--- src/rtl/inst_cache_pkg.sv ---
// Shared I-cache refill definitions: geometry, FSM state encoding and line type.
package inst_cache_pkg;

    localparam int unsigned LINE  = 128;
    localparam int unsigned BLOCK = 8;
    localparam int unsigned IDX_W = $clog2(LINE);
    localparam int unsigned OFF_W = $clog2(BLOCK) + 2;
    localparam int unsigned CNT_W = $clog2(BLOCK);

    typedef enum logic [2:0] {
        S_IDLE,
        S_AR,
        S_RD,
        S_WR,
        S_DONE
    } state_t;

    typedef logic [32*BLOCK-1:0] line_t;

endpackage

--- src/rtl/refill_line_buf.sv ---
// Line buffer for one refill: beats are written at the running beat count, whole line read flat.
module refill_line_buf
    import inst_cache_pkg::*;
(
    input  logic             clk,
    input  logic             resetn,
    input  logic             clr,
    input  logic             wr_en,
    input  logic [31:0]      wdata,
    output logic [CNT_W-1:0] count,
    output line_t            line
);

    logic [31:0] words [BLOCK];

    always_ff @(posedge clk or negedge resetn) begin
        if (!resetn) begin
            count <= '0;
        end else if (clr) begin
            count <= '0;
        end else if (wr_en) begin
            count <= count + CNT_W'(1);
        end
    end

    // Storage needs no reset: it is only observed after a full line has been written.
    always_ff @(posedge clk) begin
        if (wr_en) begin
            words[count] <= wdata;
        end
    end

    always_comb begin
        line = '0;
        for (int unsigned i = 0; i < BLOCK; i++) begin
            line[32*i +: 32] = words[i];
        end
    end

endmodule

--- src/rtl/inst_refill_unit.sv ---
// I-cache miss refill engine: one INCR burst per miss, single-cycle line write, critical-word forward.
module inst_refill_unit
    import inst_cache_pkg::*;
(
    input  logic               clk,
    input  logic               resetn,
    input  logic               miss_valid,
    input  logic [31:0]        miss_addr,
    output logic               miss_ready,
    output logic               ar_valid,
    output logic [31:0]        ar_addr,
    output logic [7:0]         ar_len,
    input  logic               ar_ready,
    input  logic               r_valid,
    input  logic [31:0]        r_data,
    input  logic               r_last,
    output logic               r_ready,
    output logic               ram_en,
    output logic [4*BLOCK-1:0] ram_wen,
    output logic [IDX_W-1:0]   ram_index,
    output line_t              ram_wdata,
    output logic               crit_valid,
    output logic [31:0]        crit_data,
    output logic               refill_done,
    output logic               bus_err
);

    state_t           state;
    logic [31:2]      addr_q;
    logic [CNT_W-1:0] count;
    line_t            line;
    logic             beat;
    logic             last_cnt;
    logic             unused_addr_bits;

    assign unused_addr_bits = ^miss_addr[1:0];

    assign beat     = r_valid & r_ready;
    assign last_cnt = (count == CNT_W'(BLOCK - 1));

    refill_line_buf u_buf (
        .clk    (clk),
        .resetn (resetn),
        .clr    ((state == S_AR) & ar_ready),
        .wr_en  (beat),
        .wdata  (r_data),
        .count  (count),
        .line   (line)
    );

    assign ar_addr   = {addr_q[31:OFF_W], {OFF_W{1'b0}}};
    assign ar_len    = 8'(BLOCK - 1);
    assign ram_index = addr_q[OFF_W+IDX_W-1:OFF_W];
    assign ram_wen   = {(4*BLOCK){ram_en}};
    assign ram_wdata = ram_en ? line : '0;

    assign crit_valid = beat && (count == addr_q[OFF_W-1:2]);
    assign crit_data  = crit_valid ? r_data : '0;

    always_ff @(posedge clk or negedge resetn) begin
        if (!resetn) begin
            state       <= S_IDLE;
            addr_q      <= '0;
            miss_ready  <= 1'b1;
            ar_valid    <= 1'b0;
            r_ready     <= 1'b0;
            ram_en      <= 1'b0;
            refill_done <= 1'b0;
            bus_err     <= 1'b0;
        end else begin
            // Framing is only reported; completion follows the beat count alone.
            if (beat && (r_last != last_cnt)) begin
                bus_err <= 1'b1;
            end
            case (state)
                S_IDLE: begin
                    if (miss_valid) begin
                        addr_q     <= miss_addr[31:2];
                        miss_ready <= 1'b0;
                        ar_valid   <= 1'b1;
                        state      <= S_AR;
                    end
                end
                S_AR: begin
                    if (ar_ready) begin
                        ar_valid <= 1'b0;
                        r_ready  <= 1'b1;
                        state    <= S_RD;
                    end
                end
                S_RD: begin
                    if (beat && last_cnt) begin
                        r_ready <= 1'b0;
                        ram_en  <= 1'b1;
                        state   <= S_WR;
                    end
                end
                S_WR: begin
                    ram_en      <= 1'b0;
                    refill_done <= 1'b1;
                    state       <= S_DONE;
                end
                S_DONE: begin
                    refill_done <= 1'b0;
                    miss_ready  <= 1'b1;
                    state       <= S_IDLE;
                end
                default: state <= S_IDLE;
            endcase
        end
    end

endmodule

--- config.mk ---
export PLATFORM = ihp-sg13g2
export DESIGN_NAME = inst_refill_unit
export DESIGN_NICKNAME = d
export VERILOG_FILES = /design/src/rtl/inst_cache_pkg.sv /design/src/rtl/refill_line_buf.sv /design/src/rtl/inst_refill_unit.sv
export SDC_FILE = /design/constraint.sdc
export NUM_CORES = 1
export LEC_CHECK = 0
export BUFFER_PORTS_ARGS = -buffer_cell sg13g2_buf_2
export CAP_MARGIN = 20
export CELL_PAD_IN_SITES_DETAIL_PLACEMENT = 1
export CELL_PAD_IN_SITES_GLOBAL_PLACEMENT = 2
export CORE_MARGIN = 25
export CORE_UTILIZATION = 33
export CTS_BUF_LIST = sg13g2_buf_4 sg13g2_buf_8
export DETAILED_ROUTE_END_ITERATION = 7
export PLACE_DENSITY_LB_ADDON = 0.08
export SLEW_MARGIN = 40
export SYNTH_ARGS = -nofsm -noshare
export SYNTH_HDL_FRONTEND = slang
export SYNTH_SLANG_ARGS = --single-unit
--- constraint.sdc ---
create_clock -name clk -period 1.2 [get_ports clk]
set_input_delay 0.3 -clock clk [delete_from_list [all_inputs] [get_ports clk]]
set_output_delay 0.3 -clock clk [all_outputs]
set_load 0.1 [all_outputs]
==> metrics.md, run 1 <==
| Metric | Value |
|---|---|
| Outcome | finished, violations left |
| Failing checks | setup timing |
| Via density per instance | 5.064 |
| Largest area contributor in the netlist | dfrbpq_1 |
| Slew @ Worst Pin | 0.3054 ns |
| Crit path DAT | 1.30 ns |
| Clk pin slew, worst setup/hold paths | 0.04 ns |
| Critical path cell sequence | xor2_1 -> nor4_2 -> buf_2 -> buf_8 -> buf_2 -> and2_2 -> buf_16 |
| Maximum Capacitance Violations | 0 |
| Die X | 323.6 microns |
| RR Startpoint | u_buf.count[2]$_DFFE_PN0P_ |
| Cell area after layout | 0.04776 sq mm |
| Hold bufs inserted after CTS | 0 |
| Die H | 323.6 microns |
| DRT Pass-1 Iters | 4 |
| Count of final max-slew check failures | 0 |
| List of most frequent post-synthesis cells | dfrbpq_1, and2_1, mux2_1 |
| Ys flop type | dfrbpq_1 |
| Setup ws final | -0.4010 ns |
| Clock Root Buffer | buf_8 |
| Final period util | 1.334 |
| Initial Util | 0.3324 |
| Final wirelength | 74210 microns |
| Gr usage total | 0.09056 |
| Mapped cell area | 0.02471 sq mm |
| Critical Path Start Type | flip-flop |
| Slew HR | 0.8782 |
| Post-layout min period | 1.601 ns |
| Die area | 0.1047 sq mm |
| Worst EP required | 0.90 ns |
| #FFs+latches synth | 298 |
| R2R cell count | 6 |
| CTS tree | built |
| WL Metal3 | 32770 microns |
| Max stage delay on crit path | 0.20 ns |
| Metal4 WL | 61 microns |
| Synth top area share | 0.5908 |
| # port buffers | 428 |
| Worst skew pair latency | 0.30 ns |
| Clock Tree Buf Depth | 3 |
| RSZ-0062 raised after global routing | yes |
| Area post-placement | 0.04351 sq mm |
| Crit. End Element | primary output |
| Fillers | 3757 |
| Vias in the first global route | 11130 |
| WS Path Type | reg2out |
| TritonCTS buffer count | 47 |
| ANT nets after route | 0 |
| Gpl congestion | 0.5555 |
| H-tree level count | 3 |
| Skew final | 0.004941 ns |
| Diode count | 0 |
| Maximum VDD drop | 16.19 mV |
| DRT iter0 DRCs | 298 |
| Crit path launch | u_buf.count[1]$_DFFE_PN0P_ |
| Grt total ovfl | 0 |
| Max-fanout violation count | 0 |
| Initial antenna violation count | 0 |
| Number of hold violations in the final report | 0 |
| Most common cell in the synthesized netlist | dfrbpq_1 |
| Synth area leaders | dfrbpq_1, mux2_1, and2_1, buf_1, buf_8 |
| Fraction of layout cells with a size suffix above 1 | 0.4937 |
| Max stage delay cell, worst path | dfrbpq_2 |
| DRC | 0 |
| Synth-to-Final Area Change | 93.31% |
| Tot Pwr | 54.17 mW |
| Path type of the worst min-delay path | in2reg |
| Wire per inst | 38.98 microns |
| Reg-to-reg setup timing slack | 0.01 ns |
| Largest net degree at the start of global routing | 9 |
| First-pass GRT wire length | 102700 microns |
| Yosys Warn Count | 1 |
| Metal2 WL | 41380 microns |
| RR Endpoint | u_buf.words[5][14]$_DFFE_PP_ |
| Vias | 9642 |
| Power Density | 1134 mW/mm^2 |
| Well Taps | 0 |
| I/O pin count | 444 |
| Fmax | 624.6 MHz |
| Register area share after synthesis | 0.5908 |
| Synth Area per Inst | 22.20 sq um |
| Post-Synthesis Cells | 1113 |
| Setup crit end | crit_data[8] |
| Yosys cell types | 29 |
| Lkg Pwr | 2310 nW |
| Most frequent CP cell | buf_2 |
| NumNets Final | 1973 |
| DP HPWL | 58720 microns |
| Placeable Area | 0.07433 sq mm |
| Final setup fails | 322 |
| Number of clock sinks | 298 |
| Post-Route Setup TNS | -59.59 ns |
| # rows | 72 |
| CP max FO | 6 |
-- through the flow --
| step | setup WS, ns | utilization | cells | hold WS [ns] |
|---|---|---|---|---|
| finish | -0.4010 | 0.6426 | 1904 | 0.1893 |
| global route | -0.5414 | 0.6426 | 1904 | 0.1340 |
| CTS | -0.4949 | 0.6362 | 1902 | 0.1468 |
| detailed placement | -0.2649 | 0.5854 | 1812 | 0.2840 |
| global placement | -0.2451 | 0.5854 | 1812 | 0.2721 |
| floorplan | -0.3923 | - | 1380 | 0.2970 |
-- critical path: cells and delay by family, from the launching register on --
| kind | cells | cell delay [ns] |
|---|---|---|
| DFF | 1 | 0.20 |
| and+or+nand+nor | 2 | 0.25 |
| buffers and inverters | 4 | 0.44 |
| xor gates and xnor gates | 1 | 0.11 |
-- power breakdown --
| group | internal, mW | switching [mW] | total [mW] |
|---|---|---|---|
| combinational | 13.8 | 12.9 | 26.7 |
| sequential | 20.1 | 1.73 | 21.9 |
| clock | 3.03 | 2.59 | 5.62 |
| total | 36.9 | 17.2 | 54.2 |
-- logic make-up (layout without fill, tap and decap cells) --
kind of cell / after synthesis / in the layout / share of synthesized area
buf+inv: 187 / 711 / 0.07005
flops: 298 / 298 / 0.5908
xor+xnor: 7 / 7 / 0.004112
compound gates: 8 / 8 / 0.003156
other cells: 2 / 269 / 0.0005875
mux: 286 / 286 / 0.2103
simple gates: 325 / 325 / 0.1209
-- worst min path at each step --
stage,slack (ns),start,endpoint,depth (start not counted)
finish,0.19,miss_addr[6],addr_q[6]$_DFFE_PN0P_,2
global route,0.13,miss_addr[14],addr_q[14]$_DFFE_PN0P_,2
CTS,0.15,miss_addr[6],addr_q[6]$_DFFE_PN0P_,2
detailed placement,0.28,bus_err$_DFFE_PN0P_,bus_err$_DFFE_PN0P_,2
global placement,0.27,bus_err$_DFFE_PN0P_,bus_err$_DFFE_PN0P_,2
floorplan,0.30,addr_q[29]$_DFFE_PN0P_,addr_q[29]$_DFFE_PN0P_,1
-- repair_timing --
action	4_1_cts	5_1_grt
gates resized for setup	185	71
pin swaps	41	7
setup buffers	41	21
setup endpoints to repair	456	480
-- metal layers --
| layer | track usage | up-vias | part of all wire |
|---|---|---|---|
| Metal1 | - | 5131 | - |
| Metal2 | 0.2230 | 4495 | 0.56 |
| Metal3 | 0.1467 | 16 | 0.44 |
| Metal4 | 0 | 0 | 0.00082 |
| Metal5 | 0 | - | 0 |
-- cell type report --
type / count / area [sq um] / share of cell area
inverters: 7 / 38.10 / 0.0007977
repair buffers: 654 / 21100 / 0.4417
clock inverters: 1 / 18.14 / 0.0003799
clock buffers: 49 / 1156 / 0.02420
multi-input cells: 626 / 8891 / 0.1861
flip-flops and latches: 298 / 14610 / 0.3059
tie cells: 269 / 1952 / 0.04087
-- cell usage in the layout, fill, tap and decap left out, drive strengths merged --
master,n
a22oi,1
o21ai,5
nand2,5
inv,8
or2,2
nor3,4
tiehi,259
xor2,6
nor2b,2
nand3,3
nand2b,5
nor4,3
mux2,286
a21oi,1
and2,289
dfrbpq,298
nand4,1
nor2,9
tielo,10
buf,703
a21o,1
xnor2,1
nand3b,2
-- registers in the layout (all words and copies together) (netlist names) --
signal and cells:
addr_q 30, u_buf.count 3, ar_valid 1, u_buf.words 256, r_ready 1, refill_done 1, ram_en 1, miss_ready 1
bus_err 1, state 3
Power figures use the tool's default switching activity.
==> inputs of run 2 (changes only) <==
--- a/config.mk
+++ b/config.mk
@@ -9,9 +9,9 @@
 export CAP_MARGIN = 20
 export CELL_PAD_IN_SITES_DETAIL_PLACEMENT = 1
 export CELL_PAD_IN_SITES_GLOBAL_PLACEMENT = 2
-export CORE_MARGIN = 25
 export CORE_UTILIZATION = 33
 export CTS_BUF_LIST = sg13g2_buf_4 sg13g2_buf_8
+export CTS_CLUSTER_DIAMETER = 30
 export DETAILED_ROUTE_END_ITERATION = 7
 export PLACE_DENSITY_LB_ADDON = 0.08
 export SLEW_MARGIN = 40
==> run 2 against run 1 <==
  * The run ends with fanout limit, setup timing unresolved
  * Clock power up 130%
  * First-iteration DRC count up 16%
  * Register-to-register slack worse by 0.04 ns
  * Cell area up 6.5%
  * Worst setup slack worse by 0.085 ns
==> metrics.md, run 2 (synthesis gave the netlist of run 1 again) <==
| Metric | Value |
|---|---|
| Top Metal Used | Metal4 (unchanged) |
| Fraction of layout cells with a size suffix above 1 | 0.5209 (was 0.4937) |
| Most common cell after layout, fill and taps aside | buf_16 (unchanged) |
| Clk pin slew, worst setup/hold paths | 0.03 ns (was 0.04 ns) |
| Number of hold violations in the final report | 0 (unchanged) |
| Metal2 WL | 43770 microns (was 41380 microns) |
| Worst skew pair latency | 0.36 ns (was 0.30 ns) |
| Placeable Area | 0.07433 sq mm (unchanged) |
| H-tree level count | 4 (was 3) |
| Vias | 10410 (was 9642) |
| Core Util, Final | 0.6846 (was 0.6426) |
| Maximum Capacitance Violations | 0 (unchanged) |
| RR Endpoint | u_buf.words[1][0]$_DFFE_PP_ (was u_buf.words[5][14]$_DFFE_PP_) |
| Via density per instance | 5.003 (was 5.064) |
| RSZ-0062 raised after global routing | yes (unchanged) |
| Fillers | 3641 (was 3757) |
| Maximum VDD drop | 32.29 mV (was 16.19 mV) |
| Crit path DAT | 1.39 ns (was 1.30 ns) |
| Reg with most FFs | u_buf.words (unchanged) |
| I/O pin count | 444 (unchanged) |
| Number of clock sinks | 298 (unchanged) |
| Initial antenna violation count | 0 (unchanged) |
| Worst path buffer plus inverter count | 4 (unchanged) |
| DRC | 0 (unchanged) |
| Gpl congestion | 0.5431 (was 0.5555) |
| Metal4 WL | 766 microns (was 61 microns) |
| Setup ws final | -0.4862 ns (was -0.4010 ns) |
| DRT Pass-1 Iters | 4 (unchanged) |
| Most frequent CP cell | buf_16 (was buf_2) |
| Wire per inst | 36.83 microns (was 38.98 microns) |
| Failing checks | fanout limit, setup timing (was setup timing) |
| Count of final max-slew check failures | 0 (unchanged) |
| Vias in the first global route | 11810 (was 11130) |
| Max stage delay cell, worst path | dfrbpq_2 (unchanged) |
| Hold Path Depth | 2 (unchanged) |
| NumNets Final | 2063 (was 1973) |
| R2R cell count | 8 (was 6) |
| Crit. End Element | primary output (unchanged) |
| Final wirelength | 76650 microns (was 74210 microns) |
| Top Family by Delay on Critical Path | buffers and inverters (unchanged) |
| Diode count | 0 (unchanged) |
| Die area | 0.09525 sq mm (was 0.1047 sq mm) |
| Max-fanout violation count | 1 (was 0) |
| Clock Tree Buf Depth | 3 (unchanged) |
| Skew final | 0.009457 ns (was 0.004941 ns) |
| Path type of the worst min-delay path | in2reg (unchanged) |
| CTS tree | built (unchanged) |
| Power Density | 1222 mW/mm^2 (was 1134 mW/mm^2) |
| First-pass GRT wire length | 106500 microns (was 102700 microns) |
| WS Path Type | reg2out (unchanged) |
| # port buffers | 428 (unchanged) |
| Slew @ Worst Pin | 0.2984 ns (was 0.3054 ns) |
| DP HPWL | 55440 microns (was 58720 microns) |
| Slew HR | 0.8810 (was 0.8782) |
| Final setup fails | 343 (was 322) |
| Largest register FFs | 256 (unchanged) |
| Hold EP | addr_q[19]$_DFFE_PN0P_ (was addr_q[6]$_DFFE_PN0P_) |
| HP Start | miss_addr[19] (was miss_addr[6]) |
| Critical Path Start Type | flip-flop (unchanged) |
| Outcome | finished, violations left (unchanged) |
| Post-layout min period | 1.686 ns (was 1.601 ns) |
| # rows | 72 (unchanged) |
| Die H | 308.6 microns (was 323.6 microns) |
| DRT iter0 DRCs | 345 (was 298) |
| Top flop regs | u_buf.words: 256 flops, addr_q: 30 flops (unchanged) |
| Commonest cells after routing, fill and taps aside | buf_16, dfrbpq_1, and2_2 (unchanged) |
| Reg-to-reg setup timing slack | -0.03 ns (was 0.01 ns) |
| CP max FO | 8 (was 6) |
| Final period util | 1.405 (was 1.334) |
| Synth-to-Final Area Change | 106.0% (was 93.31%) |
| Worst EP required | 0.90 ns (about the same) |
| Gr usage total | 0.1020 (was 0.09056) |
| Well Taps | 0 (unchanged) |
| Largest net degree at the start of global routing | 17 (was 9) |
| Fmax | 593.0 MHz (was 624.6 MHz) |
| WL Metal3 | 32120 microns (was 32770 microns) |
| Grt total ovfl | 0 (unchanged) |
| RR Startpoint | u_buf.count[0]$_DFFE_PN0P_ (was u_buf.count[2]$_DFFE_PN0P_) |
| Initial Util | 0.3324 (unchanged) |
| TritonCTS buffer count | 117 (was 47) |
| Clock Root Buffer | buf_8 (unchanged) |
| Max stage delay on crit path | 0.19 ns (was 0.20 ns) |
| Tot Pwr | 62.20 mW (was 54.17 mW) |
| ANT nets after route | 0 (unchanged) |
| Lkg Pwr | 2167 nW (was 2310 nW) |
| Critical path cell sequence | xor2_1 -> nor4_2 -> buf_2 -> buf_8 -> buf_16 -> and2_2 -> buf_16 (was xor2_1 -> nor4_2 -> buf_2 -> buf_8 -> buf_2 -> and2_2 -> buf_16) |
| Die X | 308.6 microns (was 323.6 microns) |
-- run 2: where the power goes --
part           internal (mW)  switching [mW]  total [mW]
logic                   14.1            13.1        27.2
clock network           8.79            4.16        13.0
registers               20.2            1.86        22.0
-- run 2: how the worst max path moves through the flow --
stage                    endpoint  slack, ns                  startpoint  cells after the start
floorplan           crit_data[22]      -0.39         r_ready$_DFFE_PN0P_                      5
CTS                 crit_data[13]      -0.49       addr_q[4]$_DFFE_PN0P_                      7
detailed placement  crit_data[12]      -0.25                     r_valid                      7
global route         crit_data[8]      -0.63  u_buf.count[1]$_DFFE_PN0P_                      7
finish               crit_data[8]      -0.49  u_buf.count[1]$_DFFE_PN0P_                      7
global placement    crit_data[13]      -0.24                     r_valid                      7
-- run 2: layout make-up --
type	instances	area [sq um]	share of cell area
timing repair buffer	674	21620	0.4248
inverter	7	38.10	0.0007487
sequential	298	14610	0.2871
tie	269	1952	0.03836
clock inverter	66	440.9	0.008664
multi-input combinational	626	8903	0.1750
clock buffer	141	3326	0.06535
-- run 2: metrics by stage --
| stage | area (sq um) | std cells | setup WS [ns] | hold slack [ns] | TNS [ns] |
|---|---|---|---|---|---|
| floorplan | 28260 | 1380 | -0.3923 | 0.2970 | -51.09 |
| global placement | 43570 | 1808 | -0.2409 | 0.2714 | -24.34 |
| detailed placement | 43570 | 1809 | -0.2497 | 0.2882 | -27.69 |
| CTS | 49870 | 2054 | -0.4889 | 0.09579 | -98.07 |
| global route | 50890 | 2081 | -0.6278 | 0.07972 | -125.85 |
| finish | 50890 | 2081 | -0.4862 | 0.1381 | -80.34 |
-- run 2: layer usage --
metal,vias up,global-route usage
Metal5,-,0
Metal4,0,0.0009806
Metal3,72,0.1610
Metal2,4914,0.2549
Metal1,5426,-
-- run 2: timing repair --
item / in CTS / in global routing
hold buffers: 0 / 0
setup buffers: 38 / 33
setup endpoints to repair: 440 / 575
pin swaps: 39 / 13
gates resized for setup: 159 / 75
hold endpoints to repair: 0 / 0
-- run 2: worst reg2reg max path, stage by stage, from the launching register on --
cell and delay (ns):
dfrbpq_2 0.21, buf_8 0.08, nand3_1 0.12, buf_2 0.12
nor3_2 0.11, buf_2 0.11, buf_8 0.08, buf_2 0.09
mux2_2 0.18
==> inputs of run 3 (changes only) <==
--- a/config.mk
+++ b/config.mk
@@ -14,6 +14,7 @@
 export CTS_CLUSTER_DIAMETER = 30
 export DETAILED_ROUTE_END_ITERATION = 7
 export PLACE_DENSITY_LB_ADDON = 0.08
+export RECOVER_POWER = 25
 export SLEW_MARGIN = 40
 export SYNTH_ARGS = -nofsm -noshare
 export SYNTH_HDL_FRONTEND = slang
==> run 3 against run 2 <==
  * The flow still finishes with violations (fanout limit, setup timing)
  * Cell area is essentially flat
  * Register-to-register slack about the same
  * Non-clock buffer count is the same
  * Count of clock-buffer cells in the layout unchanged
  * Via count increased by 0.14%
  * Die area is the same
  * Sequential power is essentially flat
  * First-iteration DRC count decreased by 2.6%
  * Final cell count unchanged
  * Worst setup slack got worse by 0.00067 ns
  * Sequential cell count unchanged
  * Critical path type unchanged
==> metrics.md, run 3 (synthesis gave the netlist of run 1 again) <==
| Metric | Value |
|---|---|
| Outcome | finished, violations left (unchanged) |
| Failing checks | fanout limit, setup timing (unchanged) |
| Commonest cells after routing, fill and taps aside | buf_16, dfrbpq_1, and2_2 (unchanged) |
| WS Path Type | reg2out (unchanged) |
| NumNets Final | 2063 (unchanged) |
| DRT Pass-1 Iters | 4 (unchanged) |
| DRT iter0 DRCs | 336 (was 345) |
| Number of hold violations in the final report | 0 (unchanged) |
| Fraction of layout cells with a size suffix above 1 | 0.5195 (was 0.5209) |
| Crit. End Element | primary output (unchanged) |
| Maximum Capacitance Violations | 0 (unchanged) |
| Power Density | 1223 mW/mm^2 (was 1222 mW/mm^2) |
| HP Start | miss_addr[19] (unchanged) |
| Worst skew pair latency | 0.35 ns (was 0.36 ns) |
| Fillers | 3643 (was 3641) |
| Tot Pwr | 62.20 mW (about the same) |
| Worst EP required | 0.90 ns (about the same) |
| Final period util | 1.406 (was 1.405) |
| Clk pin slew, worst setup/hold paths | 0.03 ns (about the same) |
| Gr usage total | 0.1020 (unchanged) |
| Vias | 10430 (was 10410) |
| Clock Root Buffer | buf_8 (unchanged) |
| Metal3 Use GR | 0.1610 (unchanged) |
| # port buffers | 428 (unchanged) |
| Initial antenna violation count | 0 (unchanged) |
| Hold EP | addr_q[19]$_DFFE_PN0P_ (unchanged) |
| Top flop regs | u_buf.words: 256 flops, addr_q: 30 flops (unchanged) |
| Die H | 308.6 microns (unchanged) |
| RR Startpoint | u_buf.count[0]$_DFFE_PN0P_ (unchanged) |
| RSZ-0062 raised after global routing | yes (unchanged) |
| Synth-to-Final Area Change | 105.9% (was 106.0%) |
| H-tree level count | 4 (unchanged) |
| Wire per inst | 36.84 microns (was 36.83 microns) |
| # rows | 72 (unchanged) |
| Post-Route Setup TNS | -80.33 ns (was -80.34 ns) |
| RR Endpoint | u_buf.words[1][0]$_DFFE_PP_ (unchanged) |
| DP HPWL | 55440 microns (unchanged) |
| Maximum VDD drop | 32.29 mV (unchanged) |
| Reg-to-reg setup timing slack | -0.03 ns (about the same) |
| Setup ws final | -0.4869 ns (was -0.4862 ns) |
| Hold slack | 0.1397 ns (was 0.1381 ns) |
| Metal2 Usage GRT | 0.2549 (unchanged) |
| Vias in the first global route | 11810 (unchanged) |
| Critical path cell sequence | xor2_1 -> nor4_2 -> buf_2 -> buf_8 -> buf_16 -> and2_2 -> buf_16 (unchanged) |
| Gr busiest metal | Metal2 (unchanged) |
| Crit path DAT | 1.39 ns (about the same) |
| Reg with most FFs | u_buf.words (unchanged) |
| DRC | 0 (unchanged) |
| Critical Path Start Type | flip-flop (unchanged) |
| Lkg Pwr | 2167 nW (about the same) |
| Grt Metal4 use | 0.0009806 (unchanged) |
| Grt total ovfl | 0 (unchanged) |
| Placeable Area | 0.07433 sq mm (unchanged) |
| Die X | 308.6 microns (unchanged) |
| CP max FO | 8 (unchanged) |
| Max stage delay cell, worst path | dfrbpq_2 (unchanged) |
| Hold Path Depth | 2 (unchanged) |
| Final setup fails | 344 (was 343) |
| Final wirelength | 76660 microns (was 76650 microns) |
| Slew HR | 0.8830 (was 0.8810) |
| Most common cell after layout, fill and taps aside | buf_16 (unchanged) |
| Register area | 0.01461 sq mm (unchanged) |
| Core Util, Final | 0.6845 (was 0.6846) |
| TritonCTS buffer count | 117 (unchanged) |
| Via density per instance | 5.011 (was 5.003) |
| Skew final | 0.009419 ns (was 0.009457 ns) |
| Area post-placement | 0.04357 sq mm (unchanged) |
| I/O pin count | 444 (unchanged) |
| Fmax | 592.8 MHz (was 593.0 MHz) |
| Number of clock sinks | 298 (unchanged) |
| Clock Tree Buf Depth | 3 (unchanged) |
| Max stage delay on crit path | 0.19 ns (about the same) |
| Count of final max-slew check failures | 0 (unchanged) |
| R2R cell count | 8 (unchanged) |
| Well Taps | 0 (unchanged) |
| Gpl congestion | 0.5431 (unchanged) |
| CTS tree | built (unchanged) |
| Cell area after layout | 0.05088 sq mm (was 0.05089 sq mm) |
| Hold bufs inserted after CTS | 0 (unchanged) |
| Die area | 0.09525 sq mm (unchanged) |
| First-pass GRT wire length | 106500 microns (unchanged) |
| Max-fanout violation count | 1 (unchanged) |
| ANT nets after route | 0 (unchanged) |
| Diode count | 0 (unchanged) |
| Path type of the worst min-delay path | in2reg (unchanged) |
| Largest net degree at the start of global routing | 17 (unchanged) |
| Most frequent CP cell | buf_16 (unchanged) |
| Multi-input gate area | 0.008903 sq mm (unchanged) |
| Post-layout min period | 1.687 ns (was 1.686 ns) |
| Largest register FFs | 256 (unchanged) |
| Initial Util | 0.3324 (unchanged) |
| Slew @ Worst Pin | 0.2933 ns (was 0.2984 ns) |
-- run 3: changes by cell type in the layout (fill, tap and decap cells not counted) --
cell and change:
buf_1 +3, buf_4 -1, buf_2 -2
-- run 3: routing by layer --
metal	routed length (microns)	vias up
Metal5	83	-
Metal4	642	2
Metal3	32070	70
Metal2	43860	4927
Metal1	-	5428
-- run 3: layout make-up --
type / instances / area share
clock buffer: 141 / 0.06537
clock inverter: 66 / 0.008666
inverter: 7 / 0.0007489
multi-input combinational: 626 / 0.1750
sequential: 298 / 0.2872
tie: 269 / 0.03837
timing repair buffer: 674 / 0.4247
-- run 3: what timing repair did --
action,in CTS,in global routing
gates cloned,0,0
pin swaps,39,13
setup endpoints to repair,440,575
resized for setup,159,75
setup buffers,38,33
-- run 3: power breakdown --
part | total (mW) | switching, mW | internal, mW
Clock | 13.0 | 4.16 | 8.79
Combinational | 27.2 | 13.1 | 14.1
Sequential | 22.0 | 1.86 | 20.2
Total | 62.2 | 19.1 | 43.1
-- run 3: how the worst max path moves through the flow --
stage	startpoint	to	slack (ns)	cells past startpoint
detailed placement	r_valid	crit_data[12]	-0.25	7
CTS	addr_q[4]$_DFFE_PN0P_	crit_data[13]	-0.49	7
global placement	r_valid	crit_data[13]	-0.24	7
floorplan	r_ready$_DFFE_PN0P_	crit_data[22]	-0.39	5
finish	u_buf.count[1]$_DFFE_PN0P_	crit_data[8]	-0.49	7
global route	u_buf.count[1]$_DFFE_PN0P_	crit_data[8]	-0.63	7
-- run 3: worst max-delay path, delay by kind of cell (launching register included) --
family                 cells  cell delay, ns
AND/OR/NAND/NOR            2            0.28
flip-flops                 1            0.19
XOR/XNOR                   1            0.12
buffers and inverters      4            0.44
-- run 3: through the flow --
step                cells  worst slack (ns)
floorplan            1380           -0.3923
global placement     1808           -0.2409
detailed placement   1809           -0.2497
CTS                  2054           -0.4889
global route         2081           -0.6278
finish               2081           -0.4869
